### src/rtl/rca_seq_ctrl.sv
// Multi-cycle WIDTH-bit add/subtract built on one shared 4-bit ripple-carry adder.
// Operands are consumed one nibble per clock, LSB first, with the carry held in a register.

module rca (
    input  logic [3:0] a,
    input  logic [3:0] b,
    input  logic       cin,
    output logic [3:0] sum,
    output logic       cout
);
    logic [4:0] w_c;

    assign w_c[0] = cin;

    for (genvar i = 0; i < 4; i++) begin : g_bit
        assign sum[i]   = a[i] ^ b[i] ^ w_c[i];
        assign w_c[i+1] = (a[i] & b[i]) | (w_c[i] & (a[i] ^ b[i]));
    end

    assign cout = w_c[4];
endmodule

// WIDTH must be a multiple of 4 and at least 4.
module rca_seq_ctrl #(
    parameter int WIDTH = 16
) (
    input  logic             clk,
    input  logic             rst_n,
    input  logic             start,
    input  logic [WIDTH-1:0] a,
    input  logic [WIDTH-1:0] b,
    input  logic             cin,
    input  logic             sub,
    output logic             busy,
    output logic             done,
    output logic [WIDTH-1:0] sum,
    output logic             cout,
    output logic             ovf,
    output logic [1:0]       dbg_state
);
    localparam int NSLICE = WIDTH / 4;
    localparam int KW     = (NSLICE > 1) ? $clog2(NSLICE) : 1;

    typedef enum logic [1:0] {
        S_IDLE = 2'd0,
        S_RUN  = 2'd1,
        S_DONE = 2'd2
    } state_t;

    state_t           r_state;
    logic [WIDTH-1:0] r_a_w;
    logic [WIDTH-1:0] r_b_w;
    logic [WIDTH-1:0] r_res;
    logic             r_carry;
    logic [KW-1:0]    r_k;
    logic             r_a_msb;
    logic             r_eff_b_msb;
    logic [WIDTH-1:0] r_sum;
    logic             r_cout;
    logic             r_ovf;

    logic [3:0]       w_rca_sum;
    logic             w_rca_cout;
    logic [WIDTH-1:0] w_res_next;
    logic             w_last;

    rca u_rca (
        .a    (r_a_w[3:0]),
        .b    (r_b_w[3:0]),
        .cin  (r_carry),
        .sum  (w_rca_sum),
        .cout (w_rca_cout)
    );

    // Each new nibble enters at the top, so after NSLICE shifts the LSB slice sits at bit 0.
    if (WIDTH == 4) begin : g_one_slice
        assign w_res_next = w_rca_sum;
    end else begin : g_multi_slice
        assign w_res_next = {w_rca_sum, r_res[WIDTH-1:4]};
    end

    assign w_last = (r_k == KW'(NSLICE - 1));

    always_ff @(posedge clk or negedge rst_n) begin
        if (!rst_n) begin
            r_state     <= S_IDLE;
            r_a_w       <= '0;
            r_b_w       <= '0;
            r_res       <= '0;
            r_carry     <= 1'b0;
            r_k         <= '0;
            r_a_msb     <= 1'b0;
            r_eff_b_msb <= 1'b0;
            r_sum       <= '0;
            r_cout      <= 1'b0;
            r_ovf       <= 1'b0;
        end else begin
            case (r_state)
                S_IDLE: begin
                    if (start) begin
                        // Subtraction is A + ~B + 1, so cin is replaced by the forced 1.
                        r_a_w       <= a;
                        r_b_w       <= sub ? ~b : b;
                        r_carry     <= sub ? 1'b1 : cin;
                        r_a_msb     <= a[WIDTH-1];
                        r_eff_b_msb <= sub ? ~b[WIDTH-1] : b[WIDTH-1];
                        r_k         <= '0;
                        r_state     <= S_RUN;
                    end
                end
                S_RUN: begin
                    r_a_w   <= r_a_w >> 4;
                    r_b_w   <= r_b_w >> 4;
                    r_res   <= w_res_next;
                    r_carry <= w_rca_cout;
                    r_k     <= r_k + 1'b1;
                    if (w_last) begin
                        r_sum   <= w_res_next;
                        r_cout  <= w_rca_cout;
                        r_ovf   <= (r_a_msb == r_eff_b_msb) && (w_res_next[WIDTH-1] != r_a_msb);
                        r_state <= S_DONE;
                    end
                end
                S_DONE: begin
                    r_state <= S_IDLE;
                end
                default: begin
                    r_state <= S_IDLE;
                end
            endcase
        end
    end

    assign busy      = (r_state != S_IDLE);
    assign done      = (r_state == S_DONE);
    assign sum       = r_sum;
    assign cout      = r_cout;
    assign ovf       = r_ovf;
    assign dbg_state = r_state;
endmodule

### config.mk
export PLATFORM = asap7
export DESIGN_NAME = rca_seq_ctrl
export DESIGN_NICKNAME = d
export VERILOG_FILES = /design/src/rtl/rca_seq_ctrl.sv
export SDC_FILE = /design/constraint.sdc
export NUM_CORES = 1
export LEC_CHECK = 0
export BUFFER_PORTS_ARGS = -buffer_cell BUFx3_ASAP7_75t_R
export CORE_MARGIN = 1.2
export CORE_UTILIZATION = 57
export CORNER = BC
export CTS_CLUSTER_SIZE = 16
export DETAILED_ROUTE_END_ITERATION = 10
export HOLD_SLACK_MARGIN = 2.0
export MAX_ROUTING_LAYER = M5
export PLACE_DENSITY = 0.81
export SLEW_MARGIN = 20
export SYNTH_ARGS = -nofsm -noshare
export SYNTH_HDL_FRONTEND = slang
export SYNTH_SLANG_ARGS = --single-unit
### constraint.sdc
# times in ps, capacitances in fF
create_clock -name clk -period 270 [get_ports clk]
set_input_delay 81 -clock clk [delete_from_list [all_inputs] [get_ports clk]]
set_output_delay 81 -clock clk [all_outputs]
set_load 1 [all_outputs]
==> results of run 1 <==
[path summary, 6_finish.rpt]
kind                                       start                     to  slack, ps  depth (start not counted)
max                         r_b_w[0]$_DFFE_PN0P_        ovf$_DFFE_PN0P_          4                         12
min                        r_a_w[11]$_DFFE_PN0P_  r_a_w[11]$_DFFE_PN0P_         39                          1
max reg2reg                 r_b_w[0]$_DFFE_PN0P_        ovf$_DFFE_PN0P_          4                         12
min reg2reg                r_a_w[11]$_DFFE_PN0P_  r_a_w[11]$_DFFE_PN0P_         39                          1
max in group asynchronous                  rst_n  r_b_w[15]$_DFFE_PN0P_        167                          1
min in group asynchronous                  rst_n     sum[0]$_DFFE_PN0P_         46                          1
[worst reg2reg max path: stages, from the launching register on]
cell         delay [ps]
DFFASRHQNx1          47
INVx2                 9
FAx1                 17
INVx1                12
FAx1                 17
INVx1                13
FAx1                 19
INVx1                14
FAx1                 37
INVx1                13
OR3x1                21
OA211x2              26
AOI21x1               9
[routing by layer]
| layer | GRT usage, % | up-vias | routed length, um |
|---|---|---|---|
| M1 | - | 1211 | - |
| M2 | 17.9 | 1804 | 309 |
| M3 | 16.3 | 209 | 439 |
| M4 | 1.79 | 36 | 77 |
| M5 | 2.99 | 0 | 34 |
| M6 | - | 0 | 0 |
| M7 | - | - | 0 |
[cell usage after synthesis]
master	number	area, um2
BUFx2	6	0.437
OR2x2	2	0.175
OR3x1	14	1.22
OA211x2	14	1.63
NOR2x1	1	0.0875
NOR3x2	1	0.292
BUFx6f	1	0.146
INVx1	57	2.49
AND3x1	13	1.14
OA222x2	12	2.10
BUFx12f	2	0.525
INVx2	7	0.408
NAND2x2	3	0.437
BUFx3	11	0.962
DFFASRHQNx1	69	26.2
FAx1	4	0.816
XNOR2x2	16	2.57
BUFx4f	1	0.117
AND2x2	3	0.262
AO21x2	1	0.102
OAI21x1	2	0.233
OAI22x1	4	0.583
TIEHIx1	1	0.0437
NAND2x1	18	1.57
AO21x1	5	0.437
INVx4	1	0.0875
OA21x2	20	2.04
AOI21x1	25	2.92
AO22x1	4	0.525
[layout by cell type, fill, tap and decap left out]
cell,synthesis,routed
INVx2,7,8
BUFx2,6,11
AO22x1,4,4
OAI21x1,2,2
AO21x2,1,1
DFFASRHQNx1,69,69
AND3x1,13,13
BUFx3,11,66
OAI22x1,4,4
AND2x2,3,3
FAx1,4,4
NAND2x2,3,3
AOI21x1,25,25
OA222x2,12,12
XNOR2x2,16,16
OR3x1,14,14
BUFx12,0,3
TIEHIx1,1,69
INVx1,57,56
OA21x2,20,20
NOR3x2,1,1
NAND2x1,18,18
NOR2x1,1,1
OA211x2,14,14
AO21x1,5,5
INVx4,1,1
OR2x2,2,2
[cell families after synthesis]
kind of cell             synth area share, %
AO/OA/AOI/OAI                           20.9
other                                 0.0866
AND/OR/NAND/NOR                         10.3
buffers and inverters                   10.2
XOR/XNOR                                5.08
adder cells (fa/ha/maj)                 1.62
flip-flops                              51.8
[flip-flops by register name, indices dropped and copies added (netlist names)]
name	cells
r_a_w	16
r_carry	1
ovf	1
r_b_w	16
r_a_msb	1
r_res	12
r_k	2
dbg_state	2
cout	1
sum	16
r_eff_b_msb	1
[metrics by stage]
stage | instance area (um2) | worst slack, ps | hold WS [ps] | setup TNS (ps) | utilization [%]
final | 60.6 | 4.36 | 38.8 | 0 | 70.6
after global placement | 58.8 | 10.8 | 37.6 | 0 | 68.6
after floorplan | 53.5 | 15.2 | 36.5 | 0 | -
after detailed placement | 58.8 | 2.23 | 38.3 | 0 | 68.6
after global routing | 60.6 | -5.90 | 39.4 | -5.90 | 70.6
after CTS | 60.5 | 2.13 | 38.3 | 0 | 70.5
[layout make-up]
cell class                      instances  area (um2)  share of cell area, %
Clock buffer                           14        1.50                   2.48
Inverter                               65        3.00                   4.96
Multi-Input combinational cell        162        19.1                   31.6
Sequential cell                        69        26.2                   43.2
Tap cell                               68        1.98                   3.27
Tie cell                               69        3.02                   4.98
Timing Repair Buffer                   66        5.77                   9.53
[power breakdown]
| part | switching (W) | internal [W] |
|---|---|---|
| logic | 0.000516 | 0.000509 |
| registers | 0.000131 | 0.000636 |
| clock network | 0.000126 | 0.000128 |
| total | 0.000774 | 0.00127 |
[what timing repair did]
| item | CTS | global route |
|---|---|---|
| setup buffers | 2 | 1 |
| endpoints found under the setup margin | 1 | 1 |
| resized for setup | 0 | 1 |
| pin swaps | 1 | 1 |
| cloned | 0 | 0 |
==> impl_metrics.ini, run 1 <==
[status]
status = completed

[logic_synthesis]
synthCells = 318
synth_seq_cells = 69
synth_seq_area_share_pct = 51.8
synth_area_um2 = 50.5
avgSynthCellArea_um2 = 0.159
yosysWarningCount = 1
yosysUniqueCellTypes = 29

[power]
totalPowerFinal_w = 0.00205
vdd_drop_max_uv = 10300
power_density_nw_per_um2 = 33800
power.leakage_nw = 28.9

[placed_design]
place_hpwl_um = 630
portBuffers = 58
place.gp.congestion = 0.594
dp_cells = 496

[setup_path]
critPathLaunchType = flop
cp_top_family = adder cells
worstPathCellList = INVx2 -> FAx1 -> INVx1 -> FAx1 -> INVx1 -> FAx1 -> INVx1 -> FAx1 -> INVx1 -> OR3x1 -> OA211x2 -> AOI21x1
slowest_stage = DFFASRHQNx1
cp.arrival_ps = 298
path_max_fanout = 2
required_ps = 302
max_stage_delay_ps = 47
path_class = flop to flop
worst-path-buf-inv = 5
worstSetupEndpointType = flop

[floorplan]
die_width_um = 11.8
coreArea_um2 = 85.8
fp.dieH_um = 11.8
num_rows = 34
die_area_um2 = 140
start_util_pct = 58.9
ioPinCount = 59

[cells_and_area]
layout.nets = 483
areaGrowthSynthToFinish_pct = 19.9
drive_above_1_share_pct = 36.2
instances_no_fill = 513
diodes = 0
fill_cells = 473

[timing]
period_needed_ps = 266
rsz0062_at_grt = yes
post-route-period-util_pct = 98.4
finalHoldViolCount = 0
max_freq_mhz = 3760
maxSlewViolCount = 0
slew-limit-headroom_pct = 40.7
fin_skew_ps = 3.97
finalSetupViolCount = 0
worstMarginPinSlew_ps = 190

[global_routing]
grt_pass1_vias = 3182
grt_start_max_net_pins = 70
gr-total-overflow = 0
grt_pass1_wl_um = 1440
grt.total_usage_pct = 10.4

[clock_tree]
cts_root_buffer = BUFx2
clk_latency_ps = 45
clk_pin_slew_ps = 21
clock_tree.buffer_depth = 2
htreeDepth = 3
numCtsBuffers = 9
cts.sinks = 69
cts_hold_buf = 0
cts_tree = built

[min_path]
hold_path_class = flop to flop

[routing]
drc = 0
avgRoutedWirePerCell_um = 1.68
dr_total_vias = 3260
ant_nets = 0
drtPass1Iterations = 4
vias_per_cell = 6.35
drt_iter0_markers = 132
drt-total-wl_um = 861

[flow_run]
maxCapViolations = 0
(Power assumes the default switching activity.)
==> inputs of run 2 (changes only) <==
--- a/config.mk
+++ b/config.mk
@@ -7,13 +7,14 @@
 export LEC_CHECK = 0
 export BUFFER_PORTS_ARGS = -buffer_cell BUFx3_ASAP7_75t_R
 export CORE_MARGIN = 1.2
-export CORE_UTILIZATION = 57
+export CORE_UTILIZATION = 59
 export CORNER = BC
+export CTS_BUF_LIST = BUFx4_ASAP7_75t_R
 export CTS_CLUSTER_SIZE = 16
 export DETAILED_ROUTE_END_ITERATION = 10
 export HOLD_SLACK_MARGIN = 2.0
 export MAX_ROUTING_LAYER = M5
-export PLACE_DENSITY = 0.81
+export PLACE_DENSITY = 0.83
 export SLEW_MARGIN = 20
 export SYNTH_ARGS = -nofsm -noshare
 export SYNTH_HDL_FRONTEND = slang
==> run 2 against run 1 <==
The run now ends with setup timing unresolved. Maximum frequency fell by 2.2%. Sequential cell count did not move. Final cell count fell by 0.58%. Hold slack got worse by 0.42 ps. Register-to-register slack got worse by 6 ps. Die area fell by 2.7%. Clock skew fell by 1.5 ps. Sequential share of layout area rose by 0.24 points. Largest cell class unchanged.
==> impl_metrics.ini, run 2 (synthesized netlist as in run 1, its figures left out) <==
[cells_and_area]
layout.nets = 481
final_cell_mix = DFFASRHQNx1, TIEHIx1, BUFx3
diodes = 0
areaGrowthSynthToFinish_pct = 19.2
drive_above_1_share_pct = 36.0

[global_routing]
grt_pass1_vias = 3148
grt_start_max_net_pins = 70
gr-total-overflow = 0
grt.total_usage_pct = 10.5
grt_pass1_wl_um = 1440

[timing]
finalHoldViolCount = 0
slew-limit-headroom_pct = 48.5
fin_skew_ps = 2.47
worstMarginPinSlew_ps = 165
finalSetupViolCount = 1
rsz0062_at_grt = yes
post-route-period-util_pct = 101
maxSlewViolCount = 0
finalWorstSetupSlack_ps = -1.49
max_freq_mhz = 3680
period_needed_ps = 271
whs_ps = 38.4

[power]
p_sw_w = 0.000782
swShare_pct = 38.4
power.leakage_nw = 28.6
p_int_w = 0.00125
clkPwrFrac_pct = 11.5
seq_power_share_pct = 38.0
comb_power_share_pct = 50.4
power_density_nw_per_um2 = 33800
totalPowerFinal_w = 0.00204
vdd_drop_max_uv = 9550

[routing]
topRoutingLayerUsed = M5
drt_iter0_markers = 136
drtPass1Iterations = 4
wl_m2_um = 306
vias_per_cell = 6.51
wl_m4_um = 87
drc = 0
avgRoutedWirePerCell_um = 1.69
dr_total_vias = 3322
wl_m3_um = 426
drt-total-wl_um = 860
ant_nets = 0

[setup_path]
path_class = flop to flop
path_max_fanout = 2
cp.arrival_ps = 303
reg2reg_depth = 12
worstSetupEndpointType = flop
critPathLaunchType = flop
required_ps = 302

[floorplan]
num_rows = 33
start_util_pct = 61.8
ioPinCount = 59
fp.dieH_um = 11.7
coreArea_um2 = 81.8
die_area_um2 = 136
die_width_um = 11.7

[placed_design]
portBuffers = 58
place_hpwl_um = 631
place.gp.congestion = 0.563

[clock_tree]
cts_root_buffer = BUFx4
clk_pin_slew_ps = 16
cts_hold_buf = 0
cts.sinks = 69
htreeDepth = 3
clock_tree.buffer_depth = 2
numCtsBuffers = 9
clk_latency_ps = 45
cts_tree = built

[status]
violations = setup timing
status = finished with violations

[min_path]
hold_path_class = flop to flop
hold_depth = 1

[flow_run]
maxCapViolations = 0
## run 2: final timing paths
kind | from | end | slack (ps)
setup / recovery | r_a_w[0]$_DFFE_PN0P_ | ovf$_DFFE_PN0P_ | -1
hold / removal | r_b_w[14]$_DFFE_PN0P_ | r_b_w[14]$_DFFE_PN0P_ | 38
setup reg to reg | r_a_w[0]$_DFFE_PN0P_ | ovf$_DFFE_PN0P_ | -1
hold reg to reg | r_b_w[14]$_DFFE_PN0P_ | r_b_w[14]$_DFFE_PN0P_ | 38
max in group asynchronous | rst_n | r_b_w[15]$_DFFE_PN0P_ | 173
min in group asynchronous | rst_n | sum[3]$_DFFE_PN0P_ | 56
## run 2: stage by stage
step	setup slack, ps	cells	area [um2]	TNS [ps]	util [%]
4_1_cts	2.14	510	60.2	0	73.7
5_1_grt	-11.8	510	60.2	-11.8	73.7
3_3_place_gp	10.4	493	58.7	0	71.7
3_5_place_dp	-0.0584	493	58.7	-0.0584	71.7
6_report	-1.49	510	60.2	-1.49	73.7
2_1_floorplan	15.2	386	53.5	0	-
## run 2: final cells by class
cell class	count	area [um2]
Fill cell	402	21.5
Tap cell	66	1.92
Tie cell	69	3.02
Sequential cell	69	26.2
Inverter	65	3.00
Timing Repair Buffer	64	5.60
Clock buffer	12	1.22
Clock inverter	3	0.175
Multi-Input combinational cell	162	19.1
## run 2: worst max-delay path, stage by stage, from the launching register on
cell and delay (ps):
DFFASRHQNx1 44, INVx1 13, FAx1 18, INVx1 12, FAx1 17, INVx1 12
FAx1 18, INVx1 14, FAx1 37, INVx1 13, OR3x1 22, OA211x2 27
AOI21x1 10
## run 2: power by group through the flow
stage	Combinational [W]	Sequential, W	Clock, W
2_1_floorplan	0.000894	0.000761	0
3_3_place_gp	0.000987	0.000781	0
3_5_place_dp	0.00101	0.000784	0
4_1_cts	0.00103	0.000774	0.000236
5_1_grt	0.00107	0.000784	0.000247
6_report	0.00103	0.000774	0.000235
## run 2: metal layers
| layer | global-route usage [%] | vias to the layer above |
|---|---|---|
| M1 | - | 1208 |
| M3 | 15.9 | 235 |
| M6 | - | 0 |
| M2 | 18.5 | 1833 |
| M5 | 3.13 | 0 |
| M4 | 2.06 | 46 |
| M7 | - | - |
## run 2: timing repair
action                     CTS  global route
gates cloned                 0             0
setup buffers                2             0
pin swaps                    1             0
setup endpoints to repair    1             1
gates resized for setup      1             0
==> inputs of run 3 (changes only) <==
--- a/config.mk
+++ b/config.mk
@@ -13,7 +13,6 @@
 export CTS_CLUSTER_SIZE = 16
 export DETAILED_ROUTE_END_ITERATION = 10
 export HOLD_SLACK_MARGIN = 2.0
-export MAX_ROUTING_LAYER = M5
 export PLACE_DENSITY = 0.83
 export SLEW_MARGIN = 20
 export SYNTH_ARGS = -nofsm -noshare
==> run 3 against run 2 <==
The run still ends with setup timing unresolved. Design area rose by 0.22%. Non-clock buffer count rose by 1. Wire length rose by 0.35%. Worst setup slack got worse by 0.39 ps. Global-route usage fell by 2.4 points. Critical endpoint unchanged. Largest cell class unchanged. Largest power group unchanged. Highest routed layer unchanged.
==> impl_metrics.ini, run 3 (synthesized netlist as in run 1, its figures left out) <==
[routing]
topRoutingLayerUsed = M5
drtPass1Iterations = 4
wl_m2_um = 289
wl_m3_um = 436
ant_nets = 0
vias_per_cell = 6.49
avgRoutedWirePerCell_um = 1.69
dr_total_vias = 3324
drc = 0
drt_iter0_markers = 167
wl_m4_um = 99
drt-total-wl_um = 863

[cells_and_area]
layout.nets = 482
fill_cells = 422
diodes = 0
areaGrowthSynthToFinish_pct = 19.5
utilization_pct = 73.8
instances_no_fill = 512
final_cell_mix = DFFASRHQNx1, TIEHIx1, BUFx3
drive_above_1_share_pct = 36.3
stdcell_area_um2 = 60.4

[placed_design]
dp_cells = 493
place.gp.congestion = 0.537
portBuffers = 58
place_hpwl_um = 633
place_area_um2 = 58.7

[power]
totalPowerFinal_w = 0.00204
power.leakage_nw = 28.6
swShare_pct = 38.8
clkPwrFrac_pct = 11.6
seq_power_share_pct = 37.9
p_sw_w = 0.000792
vdd_drop_max_uv = 9780
power_density_nw_per_um2 = 33800
p_int_w = 0.00125
comb_power_share_pct = 50.5

[global_routing]
grt_pass1_wl_um = 1430
grt.total_usage_pct = 8.07
grt_start_max_net_pins = 70
grt_pass1_vias = 3188
gr-total-overflow = 0

[setup_path]
worstSetupEndpointType = flop
path_class = flop to flop
reg2reg_depth = 12
cp.arrival_ps = 305
cp-endpoint = ovf$_DFFE_PN0P_
rr_endpoint = ovf$_DFFE_PN0P_
r2r-start = r_a_w[0]$_DFFE_PN0P_
critPathLaunchType = flop
path_max_fanout = 2
r2r_slack_ps = -2
required_ps = 303
critPathLaunch = r_a_w[0]$_DFFE_PN0P_

[floorplan]
fp.dieH_um = 11.7
coreArea_um2 = 81.8
start_util_pct = 61.8
ioPinCount = 59
num_rows = 33
die_area_um2 = 136
die_width_um = 11.7

[timing]
finalHoldViolCount = 0
max_freq_mhz = 3680
fin_skew_ps = 3.19
whs_ps = 38.2
finalSetupViolCount = 1
worstMarginPinSlew_ps = 174
maxSlewViolCount = 0
slew-limit-headroom_pct = 45.7
period_needed_ps = 272
post-route-period-util_pct = 101
finalWorstSetupSlack_ps = -1.87
rsz0062_at_grt = yes

[clock_tree]
clk_pin_slew_ps = 15
numCtsBuffers = 9
cts.sinks = 69
cts_root_buffer = BUFx4
htreeDepth = 3
clock_tree.buffer_depth = 2
cts_tree = built
clk_latency_ps = 46
cts_hold_buf = 0

[status]
status = finished with violations
violations = setup timing

[min_path]
hold_path_class = flop to flop

[flow_run]
maxCapViolations = 0
## run 3: changes by cell type in the layout (fill, tap and decap cells not counted)
cell / previous run / this run
BUFx4: 12 / 11
BUFx3: 64 / 65
INVx3: 0 / 2
## run 3: repair_timing
action,in CTS,in global routing
pin swaps,1,1
endpoints found under the hold margin,0,0
gates resized for setup,0,1
setup buffers,2,1
setup endpoints to repair,1,1
## run 3: routing by layer
metal  vias up  GRT usage, %
M3         227          15.9
M1        1211             -
M2        1847          17.8
M4          39          3.21
M6           0             0
M5           0          2.76
M7           -             0
## run 3: cell type report
cell class	count	area (um2)	area share, %
timing repair buffer	65	5.69	9.42
tap	66	1.92	3.19
sequential	69	26.2	43.3
multi-input combinational	162	19.1	31.7
clock buffer	11	1.12	1.86
tie	69	3.02	5.00
inverter	65	3.00	4.97
clock inverter	5	0.321	0.531
## run 3: worst min path at each step
stage	start	to	slack, ps	depth (start not counted)
finish	r_a_w[15]$_DFFE_PN0P_	r_a_w[15]$_DFFE_PN0P_	38	1
global route	r_b_w[15]$_DFFE_PN0P_	r_b_w[15]$_DFFE_PN0P_	40	1
CTS	r_b_w[12]$_DFFE_PN0P_	r_b_w[12]$_DFFE_PN0P_	38	1
detailed placement	r_b_w[12]$_DFFE_PN0P_	r_b_w[12]$_DFFE_PN0P_	38	1
global placement	r_b_w[13]$_DFFE_PN0P_	r_b_w[13]$_DFFE_PN0P_	38	1
floorplan	r_b_w[12]$_DFFE_PN0P_	r_b_w[12]$_DFFE_PN0P_	37	1
## run 3: power groups by stage
| stage | registers (W) | clock network (W) | logic (W) |
|---|---|---|---|
| final | 0.000774 | 0.000238 | 0.00103 |
| after CTS | 0.000774 | 0.000240 | 0.00103 |
| after detailed placement | 0.000785 | 0 | 0.00101 |
| after global routing | 0.000784 | 0.000250 | 0.00108 |
| after floorplan | 0.000761 | 0 | 0.000894 |
| after global placement | 0.000781 | 0 | 0.000987 |
## run 3: through the flow
stage | setup slack [ps] | TNS, ps
6_report | -1.87 | -1.87
3_3_place_gp | 10.4 | 0
3_5_place_dp | 0.358 | 0
2_1_floorplan | 15.2 | 0
4_1_cts | 3.51 | 0
5_1_grt | -13.4 | -13.4
## run 3: critical path: stages, from the launching register on
cell and delay (ps):
DFFASRHQNx1 44, INVx1 12, FAx1 19, INVx1 13, FAx1 17, INVx1 12
FAx1 18, INVx1 14, FAx1 37, INVx1 13, OR3x1 22, OA211x2 27
AOI21x1 10
